<file path="src/rtl/hv_sim_pkg.sv">
// hv_sim_pkg: shared FSM/mode types and width helpers for hv_similarity_accum
// and its lane-reduction sub-module.
package hv_sim_pkg;

    typedef enum logic [1:0] {
        ST_IDLE  = 2'd0,
        ST_ACCUM = 2'd1,
        ST_DRAIN = 2'd2
    } hv_sim_state_e;

    typedef enum logic {
        SIM_DOT     = 1'b0,
        SIM_HAMMING = 1'b1
    } sim_mode_e;

    function automatic int max2(input int x, input int y);
        return (x > y) ? x : y;
    endfunction

    function automatic int lane_count(input int hv_w, input int elem_w);
        return hv_w / elem_w;
    endfunction

    // Full-precision product width plus the growth of the adder tree.
    function automatic int sum_width(input int hv_w, input int elem_w);
        return 2 * elem_w + $clog2(lane_count(hv_w, elem_w));
    endfunction

    // Stage-2 result width: must hold either a signed lane sum or an
    // unsigned popcount of a whole chunk (with a spare sign bit).
    function automatic int res_width(input int hv_w, input int elem_w);
        return max2(sum_width(hv_w, elem_w), $clog2(hv_w + 1) + 1);
    endfunction

endpackage

</file>
<file path="src/rtl/hv_sim_lane_reduce.sv">
// hv_sim_lane_reduce: stage 1 (per-lane signed products and XOR of the two
// chunks) and stage 2 (lane adder tree or popcount) for one vector pair.
module hv_sim_lane_reduce
    import hv_sim_pkg::*;
#(
    parameter int HV_DATA_WIDTH = 32,
    parameter int ELEM_WIDTH    = 8,
    parameter int RES_W         = res_width(HV_DATA_WIDTH, ELEM_WIDTH)
)(
    input  logic                     clk,
    input  logic                     reset_n,
    input  logic [HV_DATA_WIDTH-1:0] x_in,
    input  logic [HV_DATA_WIDTH-1:0] y_in,
    input  logic                     mode_s1,   // mode tag of the beat now in stage 1
    output logic signed [RES_W-1:0]  res_q
);
    localparam int LANES  = lane_count(HV_DATA_WIDTH, ELEM_WIDTH);
    localparam int PROD_W = 2 * ELEM_WIDTH;

    logic signed [PROD_W-1:0]  prod_d [LANES];
    logic signed [PROD_W-1:0]  prod_q [LANES];
    logic [HV_DATA_WIDTH-1:0]  diff_d;
    logic [HV_DATA_WIDTH-1:0]  diff_q;
    logic signed [RES_W-1:0]   sum_c;
    logic [RES_W-1:0]          pop_c;
    logic signed [RES_W-1:0]   res_d;

    // Operands are sign-extended before multiplying so the product keeps full precision.
    for (genvar gi = 0; gi < LANES; gi++) begin : g_lane
        logic signed [PROD_W-1:0] x_ext;
        logic signed [PROD_W-1:0] y_ext;
        assign x_ext      = PROD_W'($signed(x_in[gi*ELEM_WIDTH +: ELEM_WIDTH]));
        assign y_ext      = PROD_W'($signed(y_in[gi*ELEM_WIDTH +: ELEM_WIDTH]));
        assign prod_d[gi] = x_ext * y_ext;
    end

    assign diff_d = x_in ^ y_in;

    // Stage 1 register: products and bit difference.
    always_ff @(posedge clk or negedge reset_n) begin
        if (!reset_n) begin
            for (int l = 0; l < LANES; l++) prod_q[l] <= '0;
            diff_q <= '0;
        end else begin
            prod_q <= prod_d;
            diff_q <= diff_d;
        end
    end

    // Stage 2 combinational: lane-sum in dot mode, popcount in Hamming mode.
    always_comb begin
        sum_c = '0;
        for (int l = 0; l < LANES; l++) sum_c = sum_c + RES_W'(prod_q[l]);
        pop_c = '0;
        for (int i = 0; i < HV_DATA_WIDTH; i++) pop_c = pop_c + RES_W'(diff_q[i]);
        if (mode_s1 == SIM_HAMMING) res_d = $signed(pop_c);
        else                        res_d = sum_c;
    end

    // Stage 2 register.
    always_ff @(posedge clk or negedge reset_n) begin
        if (!reset_n) res_q <= '0;
        else          res_q <= res_d;
    end

endmodule

</file>
<file path="src/rtl/hv_similarity_accum.sv">
// hv_similarity_accum: streaming cosine/Hamming similarity accumulator.
// 3-stage pipeline (products, lane sums, accumulators) plus result registers
// updated on the done pulse. Define SIM_SATURATE_EN for saturating
// accumulators with a sticky overflow flag; otherwise accumulators wrap.
module hv_similarity_accum
    import hv_sim_pkg::*;
#(
    parameter int HV_DATA_WIDTH = 32,
    parameter int ELEM_WIDTH    = 8,
    parameter int NUM_CHANNELS  = 2,
    parameter int ACC_WIDTH     = 32
)(
    input  logic                                 clk,
    input  logic                                 reset_n,
    input  logic                                 valid,
    input  logic                                 first,
    input  logic                                 last,
    input  logic                                 mode,
    input  logic [HV_DATA_WIDTH-1:0]             a_in,
    input  logic [NUM_CHANNELS*HV_DATA_WIDTH-1:0] b_in,
    output logic                                 ready,
    output logic                                 done,
    output logic [ACC_WIDTH-1:0]                 AA_out,
    output logic [NUM_CHANNELS*ACC_WIDTH-1:0]    BB_out,
    output logic [NUM_CHANNELS*ACC_WIDTH-1:0]    AB_out,
    output logic                                 overflow
);
    localparam int RES_W  = res_width(HV_DATA_WIDTH, ELEM_WIDTH);
    localparam logic [1:0] S_IDLE  = ST_IDLE;
    localparam logic [1:0] S_ACCUM = ST_ACCUM;
    localparam logic [1:0] S_DRAIN = ST_DRAIN;
`ifdef SIM_SATURATE_EN
    localparam int WIDE_W = max2(ACC_WIDTH, RES_W) + 1;
    localparam logic signed [WIDE_W-1:0] SAT_MAX =
        {{(WIDE_W-ACC_WIDTH+1){1'b0}}, {(ACC_WIDTH-1){1'b1}}};
    localparam logic signed [WIDE_W-1:0] SAT_MIN =
        {{(WIDE_W-ACC_WIDTH+1){1'b1}}, {(ACC_WIDTH-1){1'b0}}};
`endif

    // Returns {saturated, next accumulator}; a load replaces rather than adds.
    function automatic logic [ACC_WIDTH:0] acc_step(input logic signed [ACC_WIDTH-1:0] acc,
                                                    input logic signed [RES_W-1:0] term,
                                                    input logic load);
`ifdef SIM_SATURATE_EN
        logic signed [WIDE_W-1:0] base;
        logic signed [WIDE_W-1:0] wide;
        if (load) base = '0;
        else      base = WIDE_W'(acc);
        wide = base + WIDE_W'(term);
        if (wide > SAT_MAX) return {1'b1, SAT_MAX[ACC_WIDTH-1:0]};
        if (wide < SAT_MIN) return {1'b1, SAT_MIN[ACC_WIDTH-1:0]};
        return {1'b0, wide[ACC_WIDTH-1:0]};
`else
        logic [ACC_WIDTH-1:0] base;
        if (load) base = '0;
        else      base = acc;
        return {1'b0, base + ACC_WIDTH'(term)};
`endif
    endfunction

    logic [1:0] state_q, state_d;
    logic       mode_q, mode_d;
    logic       s1_valid_q, s1_valid_d, s1_first_q, s1_first_d;
    logic       s1_last_q, s1_last_d, s1_mode_q, s1_mode_d;
    logic       s2_valid_q, s2_valid_d, s2_first_q, s2_first_d, s2_last_q, s2_last_d;
    logic       s3_last_q, s3_last_d;
    logic       done_q, done_d;
    logic       ovf_q, ovf_d, ovf_out_q, ovf_out_d;
    logic       push, sat, sat_any;
    logic signed [ACC_WIDTH-1:0] acc_aa_q, acc_aa_d;
    logic signed [ACC_WIDTH-1:0] acc_bb_q [NUM_CHANNELS];
    logic signed [ACC_WIDTH-1:0] acc_bb_d [NUM_CHANNELS];
    logic signed [ACC_WIDTH-1:0] acc_ab_q [NUM_CHANNELS];
    logic signed [ACC_WIDTH-1:0] acc_ab_d [NUM_CHANNELS];
    logic [ACC_WIDTH-1:0]              aa_out_q, aa_out_d;
    logic [NUM_CHANNELS*ACC_WIDTH-1:0] bb_out_q, bb_out_d, ab_out_q, ab_out_d;
    logic signed [RES_W-1:0] res_aa;
    logic signed [RES_W-1:0] res_bb [NUM_CHANNELS];
    logic signed [RES_W-1:0] res_ab [NUM_CHANNELS];

    // In Hamming mode a^a and b^b are zero, so AA/BB naturally stay at 0.
    hv_sim_lane_reduce #(.HV_DATA_WIDTH(HV_DATA_WIDTH), .ELEM_WIDTH(ELEM_WIDTH), .RES_W(RES_W)) u_aa (
        .clk(clk), .reset_n(reset_n), .x_in(a_in), .y_in(a_in), .mode_s1(s1_mode_q), .res_q(res_aa)
    );

    for (genvar gi = 0; gi < NUM_CHANNELS; gi++) begin : g_chan
        hv_sim_lane_reduce #(.HV_DATA_WIDTH(HV_DATA_WIDTH), .ELEM_WIDTH(ELEM_WIDTH), .RES_W(RES_W)) u_bb (
            .clk(clk), .reset_n(reset_n),
            .x_in(b_in[gi*HV_DATA_WIDTH +: HV_DATA_WIDTH]),
            .y_in(b_in[gi*HV_DATA_WIDTH +: HV_DATA_WIDTH]),
            .mode_s1(s1_mode_q), .res_q(res_bb[gi])
        );
        hv_sim_lane_reduce #(.HV_DATA_WIDTH(HV_DATA_WIDTH), .ELEM_WIDTH(ELEM_WIDTH), .RES_W(RES_W)) u_ab (
            .clk(clk), .reset_n(reset_n),
            .x_in(a_in),
            .y_in(b_in[gi*HV_DATA_WIDTH +: HV_DATA_WIDTH]),
            .mode_s1(s1_mode_q), .res_q(res_ab[gi])
        );
    end

    assign ready = (state_q != S_DRAIN);

    // Frame FSM, beat acceptance and pipeline tag propagation.
    always_comb begin
        push       = valid && ready && (first || state_q == S_ACCUM);
        mode_d     = (push && first) ? mode : mode_q;
        s1_valid_d = push;
        s1_first_d = first;
        s1_last_d  = last;
        s1_mode_d  = first ? mode : mode_q;
        s2_valid_d = s1_valid_q;
        s2_first_d = s1_first_q;
        s2_last_d  = s1_last_q;
        s3_last_d  = s2_valid_q && s2_last_q;
        state_d    = state_q;
        done_d     = 1'b0;
        case (state_q)
            S_IDLE, S_ACCUM: begin
                if (push && last)       state_d = S_DRAIN;
                else if (push && first) state_d = S_ACCUM;
            end
            S_DRAIN: begin
                if (s3_last_q) begin
                    state_d = S_IDLE;
                    done_d  = 1'b1;
                end
            end
            default: state_d = S_IDLE;
        endcase
    end

    // Stage 3 accumulators; a first-tagged beat loads and clears overflow.
    always_comb begin
        acc_aa_d = acc_aa_q;
        acc_bb_d = acc_bb_q;
        acc_ab_d = acc_ab_q;
        ovf_d    = ovf_q;
        sat      = 1'b0;
        sat_any  = 1'b0;
        if (s2_valid_q) begin
            {sat, acc_aa_d} = acc_step(acc_aa_q, res_aa, s2_first_q);
            sat_any = sat;
            for (int c = 0; c < NUM_CHANNELS; c++) begin
                {sat, acc_bb_d[c]} = acc_step(acc_bb_q[c], res_bb[c], s2_first_q);
                sat_any = sat_any | sat;
                {sat, acc_ab_d[c]} = acc_step(acc_ab_q[c], res_ab[c], s2_first_q);
                sat_any = sat_any | sat;
            end
            ovf_d = (s2_first_q ? 1'b0 : ovf_q) | sat_any;
        end
    end

    // Result registers capture the accumulators only on the done cycle.
    always_comb begin
        aa_out_d  = aa_out_q;
        bb_out_d  = bb_out_q;
        ab_out_d  = ab_out_q;
        ovf_out_d = ovf_out_q;
        if (done_d) begin
            aa_out_d  = acc_aa_q;
            ovf_out_d = ovf_q;
            for (int c = 0; c < NUM_CHANNELS; c++) begin
                bb_out_d[c*ACC_WIDTH +: ACC_WIDTH] = acc_bb_q[c];
                ab_out_d[c*ACC_WIDTH +: ACC_WIDTH] = acc_ab_q[c];
            end
        end
    end

    // All control, accumulator and output state.
    always_ff @(posedge clk or negedge reset_n) begin
        if (!reset_n) begin
            state_q    <= S_IDLE;
            mode_q     <= 1'b0;
            s1_valid_q <= 1'b0;
            s1_first_q <= 1'b0;
            s1_last_q  <= 1'b0;
            s1_mode_q  <= 1'b0;
            s2_valid_q <= 1'b0;
            s2_first_q <= 1'b0;
            s2_last_q  <= 1'b0;
            s3_last_q  <= 1'b0;
            done_q     <= 1'b0;
            ovf_q      <= 1'b0;
            ovf_out_q  <= 1'b0;
            acc_aa_q   <= '0;
            for (int c = 0; c < NUM_CHANNELS; c++) begin
                acc_bb_q[c] <= '0;
                acc_ab_q[c] <= '0;
            end
            aa_out_q   <= '0;
            bb_out_q   <= '0;
            ab_out_q   <= '0;
        end else begin
            state_q    <= state_d;
            mode_q     <= mode_d;
            s1_valid_q <= s1_valid_d;
            s1_first_q <= s1_first_d;
            s1_last_q  <= s1_last_d;
            s1_mode_q  <= s1_mode_d;
            s2_valid_q <= s2_valid_d;
            s2_first_q <= s2_first_d;
            s2_last_q  <= s2_last_d;
            s3_last_q  <= s3_last_d;
            done_q     <= done_d;
            ovf_q      <= ovf_d;
            ovf_out_q  <= ovf_out_d;
            acc_aa_q   <= acc_aa_d;
            acc_bb_q   <= acc_bb_d;
            acc_ab_q   <= acc_ab_d;
            aa_out_q   <= aa_out_d;
            bb_out_q   <= bb_out_d;
            ab_out_q   <= ab_out_d;
        end
    end

    assign done     = done_q;
    assign AA_out   = aa_out_q;
    assign BB_out   = bb_out_q;
    assign AB_out   = ab_out_q;
    assign overflow = ovf_out_q;

endmodule
</file>
<file path="config.mk">
export PLATFORM = asap7
export DESIGN_NAME = hv_similarity_accum
export DESIGN_NICKNAME = d
export VERILOG_FILES = /design/src/rtl/hv_sim_pkg.sv /design/src/rtl/hv_sim_lane_reduce.sv /design/src/rtl/hv_similarity_accum.sv
export SDC_FILE = /design/constraint.sdc
export NUM_CORES = 2
export LEC_CHECK = 0
export ABC_AREA = 0
export BUFFER_PORTS_ARGS = -buffer_cell BUFx2_ASAP7_75t_R
export CORE_ASPECT_RATIO = 0.8
export CORE_MARGIN = 0.75
export CORE_UTILIZATION = 57
export CORNER = BC
export CTS_BUF_LIST = BUFx4_ASAP7_75t_R BUFx8_ASAP7_75t_R BUFx16f_ASAP7_75t_R
export CTS_CLUSTER_SIZE = 40
export DETAILED_ROUTE_END_ITERATION = 8
export PLACE_DENSITY = 0.76
export SETUP_SLACK_MARGIN = 2.0
export SLEW_MARGIN = 20
export SYNTH_ARGS = -nofsm -noshare
export SYNTH_HDL_FRONTEND = slang
export SYNTH_SLANG_ARGS = --single-unit
</file>
<file path="constraint.sdc">
# times in ps, capacitances in fF
create_clock -name clk -period 589 [get_ports clk]
set_input_delay 29.45 -clock clk [delete_from_list [all_inputs] [get_ports clk]]
set_output_delay 29.45 -clock clk [all_outputs]
set_load 2 [all_outputs]
</file>
# Yosys cells after proc, flatten, opt, wreduce, memory -nomap -nowiden
# Cells that the tools add are included.
[word_totals] regBits=902 inputBits=102 out_inout_bits=163 elab_cells=285
[op_classes] add_sub_neg=175 multipliers=20 n_eq_ne=5 muxes=22 n_bitwise=5 reduce_logical=9
[ops] op="18-bit by 1-bit adder with 18-bit output" count=150
[ops] op="8-bit by 8-bit multiplier with 16-bit output" count=20
[ops] op="32-bit two-way mux" count=10
[ops] op="32-bit adder" count=5
[ops] op="32-bit bitwise XOR" count=5
[ops] op="17-bit by 16-bit adder with 18-bit output" count=5
[ops] op="18-bit by 16-bit adder with 18-bit output" count=5
[ops] op="18-bit two-way mux" count=5
[ops] op="16-bit by 16-bit adder with 17-bit output" count=5
[ops] op="1-bit by 1-bit adder with 2-bit output" count=5
[ops] op="2-bit two-way mux" count=3
[ops] op="1-bit logical AND" count=5
[ops] op="2-bit != test (second input constant)" count=2
[ops] op="2-bit one-hot mux with 2 select lines" count=1
[ops] op="1-bit two-way mux" count=3
[ops] op="3-bit != test (second input constant)" count=1
[ops] op="2-bit by 1-bit equality test with 1-bit output (second input constant)" count=1
[ops] op="2-bit equality test (second input constant)" count=1
[ops] op="2-bit zero test" count=1
[ops] op="2-bit AND reduction" count=1
[ops] op="2-bit OR reduction" count=1
[ops] op="1-bit logical OR" count=1

# Longest topological paths before layout
[depth] ltp_word=32 mapped_depth=31 ltp_nobuf=24

# Cells and area by module
# A second synthesis with hierarchy kept.
[unflattened] cells_unflattened=12231 area_unflattened_um2=1540.581
[modules_own_cells] module="hv_similarity_accum" n_inst=1 cells_each=3493 area_per_inst_um2=431.801 seq_area_each_um2=125.855
[modules_own_cells] module="hv_sim_lane_reduce at g_chan[0].u_ab" n_inst=1 cells_each=1751 area_per_inst_um2=222.651 seq_area_each_um2=43.215
[modules_own_cells] module="hv_sim_lane_reduce at g_chan[0].u_bb" n_inst=1 cells_each=1746 area_per_inst_um2=221.791 seq_area_each_um2=43.215
[modules_own_cells] module="hv_sim_lane_reduce at g_chan[1].u_ab" n_inst=1 cells_each=1752 area_per_inst_um2=221.718 seq_area_each_um2=43.215
[modules_own_cells] module="hv_sim_lane_reduce at u_aa" n_inst=1 cells_each=1751 area_per_inst_um2=221.689 seq_area_each_um2=43.215
[modules_own_cells] module="hv_sim_lane_reduce at g_chan[1].u_bb" n_inst=1 cells_each=1738 area_per_inst_um2=220.931 seq_area_each_um2=43.215

# Worst setup path before layout
# No wires, ideal clock.
[synth_timing] kind="reg-to-reg" startpoint="register s2_first_q" endpoint="register acc_bb_q[63] (netlist bit)" setup_ps=5.3 arrival_time_ps=665.5 path_slack_ps=-81.8 stages_incl_launch_ff=32 path_buffers=10 period_less_slack_ps=670.8 cell_sequence="DFFASRHQNx1 > BUFx6f > BUFx4f > BUFx4f > BUFx3 > BUFx2 > BUFx2 > BUFx2 > BUFx2 > BUFx2 > BUFx2 > AND2x2 > FAx1 > AO221x1 > OA21x2 > OAI21x1 > OA21x2 > OR2x2 > INVx1 > FAx1 > INVx1 > AO221x1 > OA21x2 > OA211x2 > OR4x1 > AO211x2 > AO22x2 > AO21x1 > AND2x4 > OR4x1 > OA211x2 > OA22x2"
[synth_via] elab_chain_cells=3
[synth_lines] item="from (decl)" line="hv_similarity_accum.sv:65" text="logic s2_valid_q, s2_valid_d, s2_first_q, s2_first_d, s2_last_q, s2_last_d;"
[synth_lines] item="from (signal assigned)" line="hv_similarity_accum.sv:201" text="s2_first_q <= s2_first_d;"
[synth_lines] item="32-bit two-way mux" line="hv_similarity_accum.sv:55" text="if (load) base = '0;"
[synth_lines] item="32-bit two-way mux" line="hv_similarity_accum.sv:140" text="if (s2_valid_q) begin"
[synth_lines] item="32-bit adder" line="hv_similarity_accum.sv:57" text="return {1'b0, base + ACC_WIDTH'(term)};"
[synth_lines] item="to (signal, indexed assignment)" line="hv_similarity_accum.sv:187" text="acc_bb_q[c] <= '0;"
[synth_lines] item="to (signal assigned)" line="hv_similarity_accum.sv:208" text="acc_bb_q <= acc_bb_d;"
[synth_lines] item="to (decl)" line="hv_similarity_accum.sv:71" text="logic signed [ACC_WIDTH-1:0] acc_bb_q [NUM_CHANNELS];"
# Every way passes these cells. The select of a mux whose other input is x is not followed.
# A chain may end at the register's enable or synchronous reset.

# Worst setup path after layout
[layout_timing] startpoint="register g_chan[1].u_ab.prod_q[33] (netlist bit)" endpoint="register g_chan[1].u_ab.res_q[17]"
[layout_via] elab_chain_cells=4
[layout_lines] item="from (decl)" line="hv_sim_lane_reduce.sv:21" text="logic signed [PROD_W-1:0] prod_q [LANES];"
[layout_lines] item="from (signal assigned)" line="hv_sim_lane_reduce.sv:45" text="prod_q <= prod_d;"
[layout_lines] item="16-bit by 16-bit adder with 17-bit output" line="hv_sim_lane_reduce.sv:53" text="for (int l = 0; l < LANES; l++) sum_c = sum_c + RES_W'(prod_q[l]);"
[layout_lines] item="17-bit by 16-bit adder with 18-bit output" line="hv_sim_lane_reduce.sv:53"
[layout_lines] item="18-bit by 16-bit adder with 18-bit output" line="hv_sim_lane_reduce.sv:53"
[layout_lines] item="18-bit two-way mux" line="hv_sim_lane_reduce.sv:56" text="if (mode_s1 == SIM_HAMMING) res_d = $signed(pop_c);"
[layout_lines] item="net g_chan[1].u_ab.res_d[17]" line="hv_sim_lane_reduce.sv:26" text="logic signed [RES_W-1:0] res_d;"
[layout_lines] item="to (signal assigned)" line="hv_sim_lane_reduce.sv:63" text="else res_q <= res_d;"
[layout_lines] item="to (decl)" line="hv_sim_lane_reduce.sv:15" text="output logic signed [RES_W-1:0] res_q"
# The timed path passes the listed nets, and every way through them passes these cells.

==> summary.txt <==
Status
  – Status: complete, but fails checks
  – Failing checks: max-slew violations

Route
  – M3 wire length: 13900 um
  – 1st-iter DRT viols: ~2400
  – Post-Route WL: ~27000 um
  – Wl on M2: roughly 8700 um
  – M4 WL: around 4400 um
  – DRC Markers: 0
  – DR WL/cell: roughly 2.5 um
  – Routed Antenna Nets: 0
  – Total number of vias: 83027
  – Vias/cell: between 7 and 8
  – First-pass DRT Iterations: 6

Finish
  – Nets: around 11000
  – Share of cells above drive strength 1: between 30% and 40%
  – # diodes: 0
  – Sequential cell area: 296 um^2
  – Area of the multi-input gates: 779 um^2
  – Most common cell after layout, fill and taps aside: INVx1
  – Post-route design area: between 1000 and 1500 um^2
  – Commonest cells after routing, fill and taps aside: 1970 x INVx1, 923 x AND2x2, 894 x FAx1
  – Filler cells: roughly 10000
  – Synth-to-layout area growth: 6.28%

Setup path
  – Slowest stage cell, crit path: DFFASRHQNx1
  – Critical path launch point type: register
  – Crit path DAT: 636 ps
  – CP max stage delay: ~41 ps
  – Most frequent CP cell: MAJx2
  – Setup CP Type: register to register
  – CP Cell Sequence: INVx1 -> FAx1 -> BUFx3 -> FAx1 -> AND3x1 -> FAx1 -> FAx1 -> INVx1 -> MAJx2 -> MAJx2 -> MAJx2 -> MAJx2 -> MAJx2 -> MAJx2 -> MAJx2 -> MAJx2 -> INVx1 -> FAx1 -> MAJx2 -> MAJx2 -> MAJx2 -> MAJx2 -> XOR2x2 -> AND2x2
  – Critical Path RT: around 650 ps
  – Crit Path Max Fanout: 2
  – Nature of the critical path endpoint: register

Pwr
  – Total Power: 23.1 mW
  – VDD IR max: 13.1 mV
  – Pwr dens: between 15000 and 20000 nW/um^2
  – Leakage: roughly 810 nW

Logic synthesis
  – Ys flop type: DFFASRHQNx1
  – Synth Area per Inst: around 0.13 um^2
  – Synth Instances: 9512
  – Sequential area share after synthesis: ~25%
  – Cell taking the most area after synthesis: DFFASRHQNx1
  – Mapped cell area: 1200 um^2
  – Seq cells post-synth: approximately 780
  – Top cells by area, synth: DFFASRHQNx1 25%, FAx1 15%, XNOR2x2 8.9%, INVx1 7.2%, AND2x2 6.7%
  – Area share of the largest cell type after synthesis: roughly a quarter
  – Synth Warn #: 1
  – Distinct cells, synth: between 40 and 50
  – Async SR Flop Fraction: 100%

Floorplanning
  – I/O pins: 265
  – Std-Cell Rows: between 150 and 200
  – Initial core utilization: 57.4%
  – Die W: about 53 um
  – Core Area: around 2100 um^2
  – Die ar.: between 2000 and 2500 um^2
  – Die H: ~43 um

Place
  – Final HPWL DP: approximately 22000 um
  – PortBufs: around 260
  – RePlAce Congestion: 0.643
  – Setup WS pre-CTS: approximately 2.4 ps
  – Placed cell areas: 1240 um^2

Global route
  – Largest net degree at the start of global routing: approximately 120
  – First-pass GRT wire length: roughly 42000 um
  – GRT Total Usage: between 10% and 20%
  – Number of global-route vias before repair: 75353
  – Remaining global-route overflow: 0

STA
  – Final Setup Violations: 0
  – Fin. max-slew vios: 10
  – Final hold slack: between 9 and 10 ps
  – Worst-margin pin slew: 327 ps
  – Clk_skew: 11.6 ps
  – Minimum clock period: 578 ps
  – Max Clk Rate: roughly 1.7 GHz
  – Final hold vios: 0
  – Rel. slew slack: -2.12%
  – Worst setup margin: 11.1 ps
  – Setup TNS: 0 ps
  – Unrepaired setup endpoints after global routing: no
  – Crit share post-route: ~98%

CTS
  – Longest Clk Path Bufs: 3
  – Cts repair resizes: 0
  – Worst-Skew Late Latency: between 70 and 80 ps
  – Clk sinks: just under 800
  – H-tree depth: 2
  – CTS tree: built
  – TritonCTS Buffers: between 40 and 50
  – CTS Root Cell: BUFx16f
  – CTS clk-pin slew, worst paths: ~16 ps

Min path
  – Hold Crit Class: primary input to register

Run
  – Max Cap Viol: 0
## cell families (layout without fill, tap and decap cells)
family / after synthesis / in the layout / synth area share, %
xor gates and xnor gates: 1007 / 1007 / 13.5
other: 2 / 792 / 0.00729
and+or+nand+nor: 2344 / 2344 / 17.4
adders and majority gates: 1348 / 1348 / 20.2
buffers and inverters: 2505 / 2626 / 10.5
AOI/OAI and AO/OA: 1524 / 1524 / 13.9
DFF: 782 / 782 / 24.7
## repair_timing
action                                  4_1_cts  5_1_grt
endpoints found under the hold margin       329        0
endpoints found under the setup margin        1        1
hold buffers                                142        0
pin swaps                                     1        3
setup buffers                                 1        2
## per-layer routing
layer  track usage [%]  vias to the layer above  share of wire, %
M6              0.0633                        0             0.073
M3                30.3                     6619                51
M1                   -                    28488                 -
M5                1.62                       10               1.7
M4                4.76                      416                16
M2                34.8                    47494                32
M7                   0                        -                 0
## synthesized netlist by cell type (15+ instances only)
| cell type | count |
|---|---|
| AND2x2 | 923 |
| AND3x1 | 197 |
| AND4x1 | 69 |
| AND5x1 | 18 |
| AO21x1 | 422 |
| AO221x1 | 28 |
| AO22x1 | 32 |
| AO32x1 | 53 |
| AOI211x1 | 15 |
| AOI21x1 | 71 |
| AOI22x1 | 16 |
| BUFx2 | 515 |
| DFFASRHQNx1 | 782 |
| FAx1 | 894 |
| INVx1 | 1972 |
| MAJx2 | 454 |
| NAND2x1 | 389 |
| NOR2x1 | 202 |
| OA211x2 | 177 |
| OA21x2 | 485 |
| OA22x2 | 26 |
| OAI21x1 | 107 |
| OAI22x1 | 52 |
| OR2x2 | 299 |
| OR3x1 | 177 |
| OR4x1 | 49 |
| XNOR2x2 | 667 |
| XOR2x2 | 339 |
## stage by stage
| stage | cells | util (%) |
|---|---|---|
| 2_1_floorplan | 10302 | - |
| 3_3_place_gp | 10650 | 59.5 |
| 3_5_place_dp | 10650 | 59.5 |
| 4_1_cts | 10874 | 61.0 |
| 5_1_grt | 10878 | 61.0 |
| 6_report | 10878 | 61.0 |
## worst max-delay path, delay by kind of cell, from the launching register on
| kind | cells | cell delay, ps |
|---|---|---|
| xor+xnor | 1 | 23 |
| buf+inv | 4 | 59 |
| fa+ha+maj | 17 | 394 |
| flops | 1 | 41 |
| simple gates | 2 | 40 |
## state kept, by name (all words and copies together), names as in the netlist, 2 cells and up
| signal | count |
|---|---|
| BB_out | 64 |
| g_chan.u_ab.prod_q | 128 |
| g_chan.u_ab.diff_q | 64 |
| state_q | 2 |
| AA_out | 32 |
| acc_bb_q | 64 |
| acc_aa_q | 32 |
| acc_ab_q | 64 |
| u_aa.res_q | 18 |
| u_aa.prod_q | 56 |
| g_chan.u_ab.res_q | 36 |
| g_chan.u_bb.prod_q | 112 |
| AB_out | 64 |
| g_chan.u_bb.res_q | 36 |
## final cells by class
type | instances | area share [%]
multi-input cells | 6223 | 61.0
flip-flops and latches | 782 | 23.2
inverters | 1973 | 6.77
repair buffers | 572 | 3.61
tie cells | 792 | 2.71
clock buffers | 55 | 1.25
well taps | 455 | 1.04
clock inverters | 26 | 0.369
## path summary, 6_finish.rpt
check	slack, ps	startpoint	end	cells past startpoint
max in group asynchronous	331	reset_n	g_chan[0].u_ab.prod_q[14]$_DFF_PN0_	7
setup / recovery	11	g_chan[1].u_ab.prod_q[33]$_DFF_PN0_	g_chan[1].u_ab.res_q[17]$_DFF_PN0_	24
hold / removal	9	b_in[30]	g_chan[0].u_ab.diff_q[30]$_DFF_PN0_	2
min in group asynchronous	14	reset_n	acc_bb_q[58]$_DFFE_PN0P_	5
setup reg to reg	11	g_chan[1].u_ab.prod_q[33]$_DFF_PN0_	g_chan[1].u_ab.res_q[17]$_DFF_PN0_	24
hold reg to reg	31	s1_first_q$_DFF_PN0_	s2_first_q$_DFF_PN0_	1
## power breakdown
| group | internal (mW) | switching, mW | total (mW) |
|---|---|---|---|
| registers | 3.34 | 0.801 | 4.14 |
| logic | 8.95 | 8.40 | 17.3 |
| clock network | 0.802 | 0.800 | 1.60 |
| total | 13.1 | 10.0 | 23.1 |
Power figures use the tool's default switching activity.
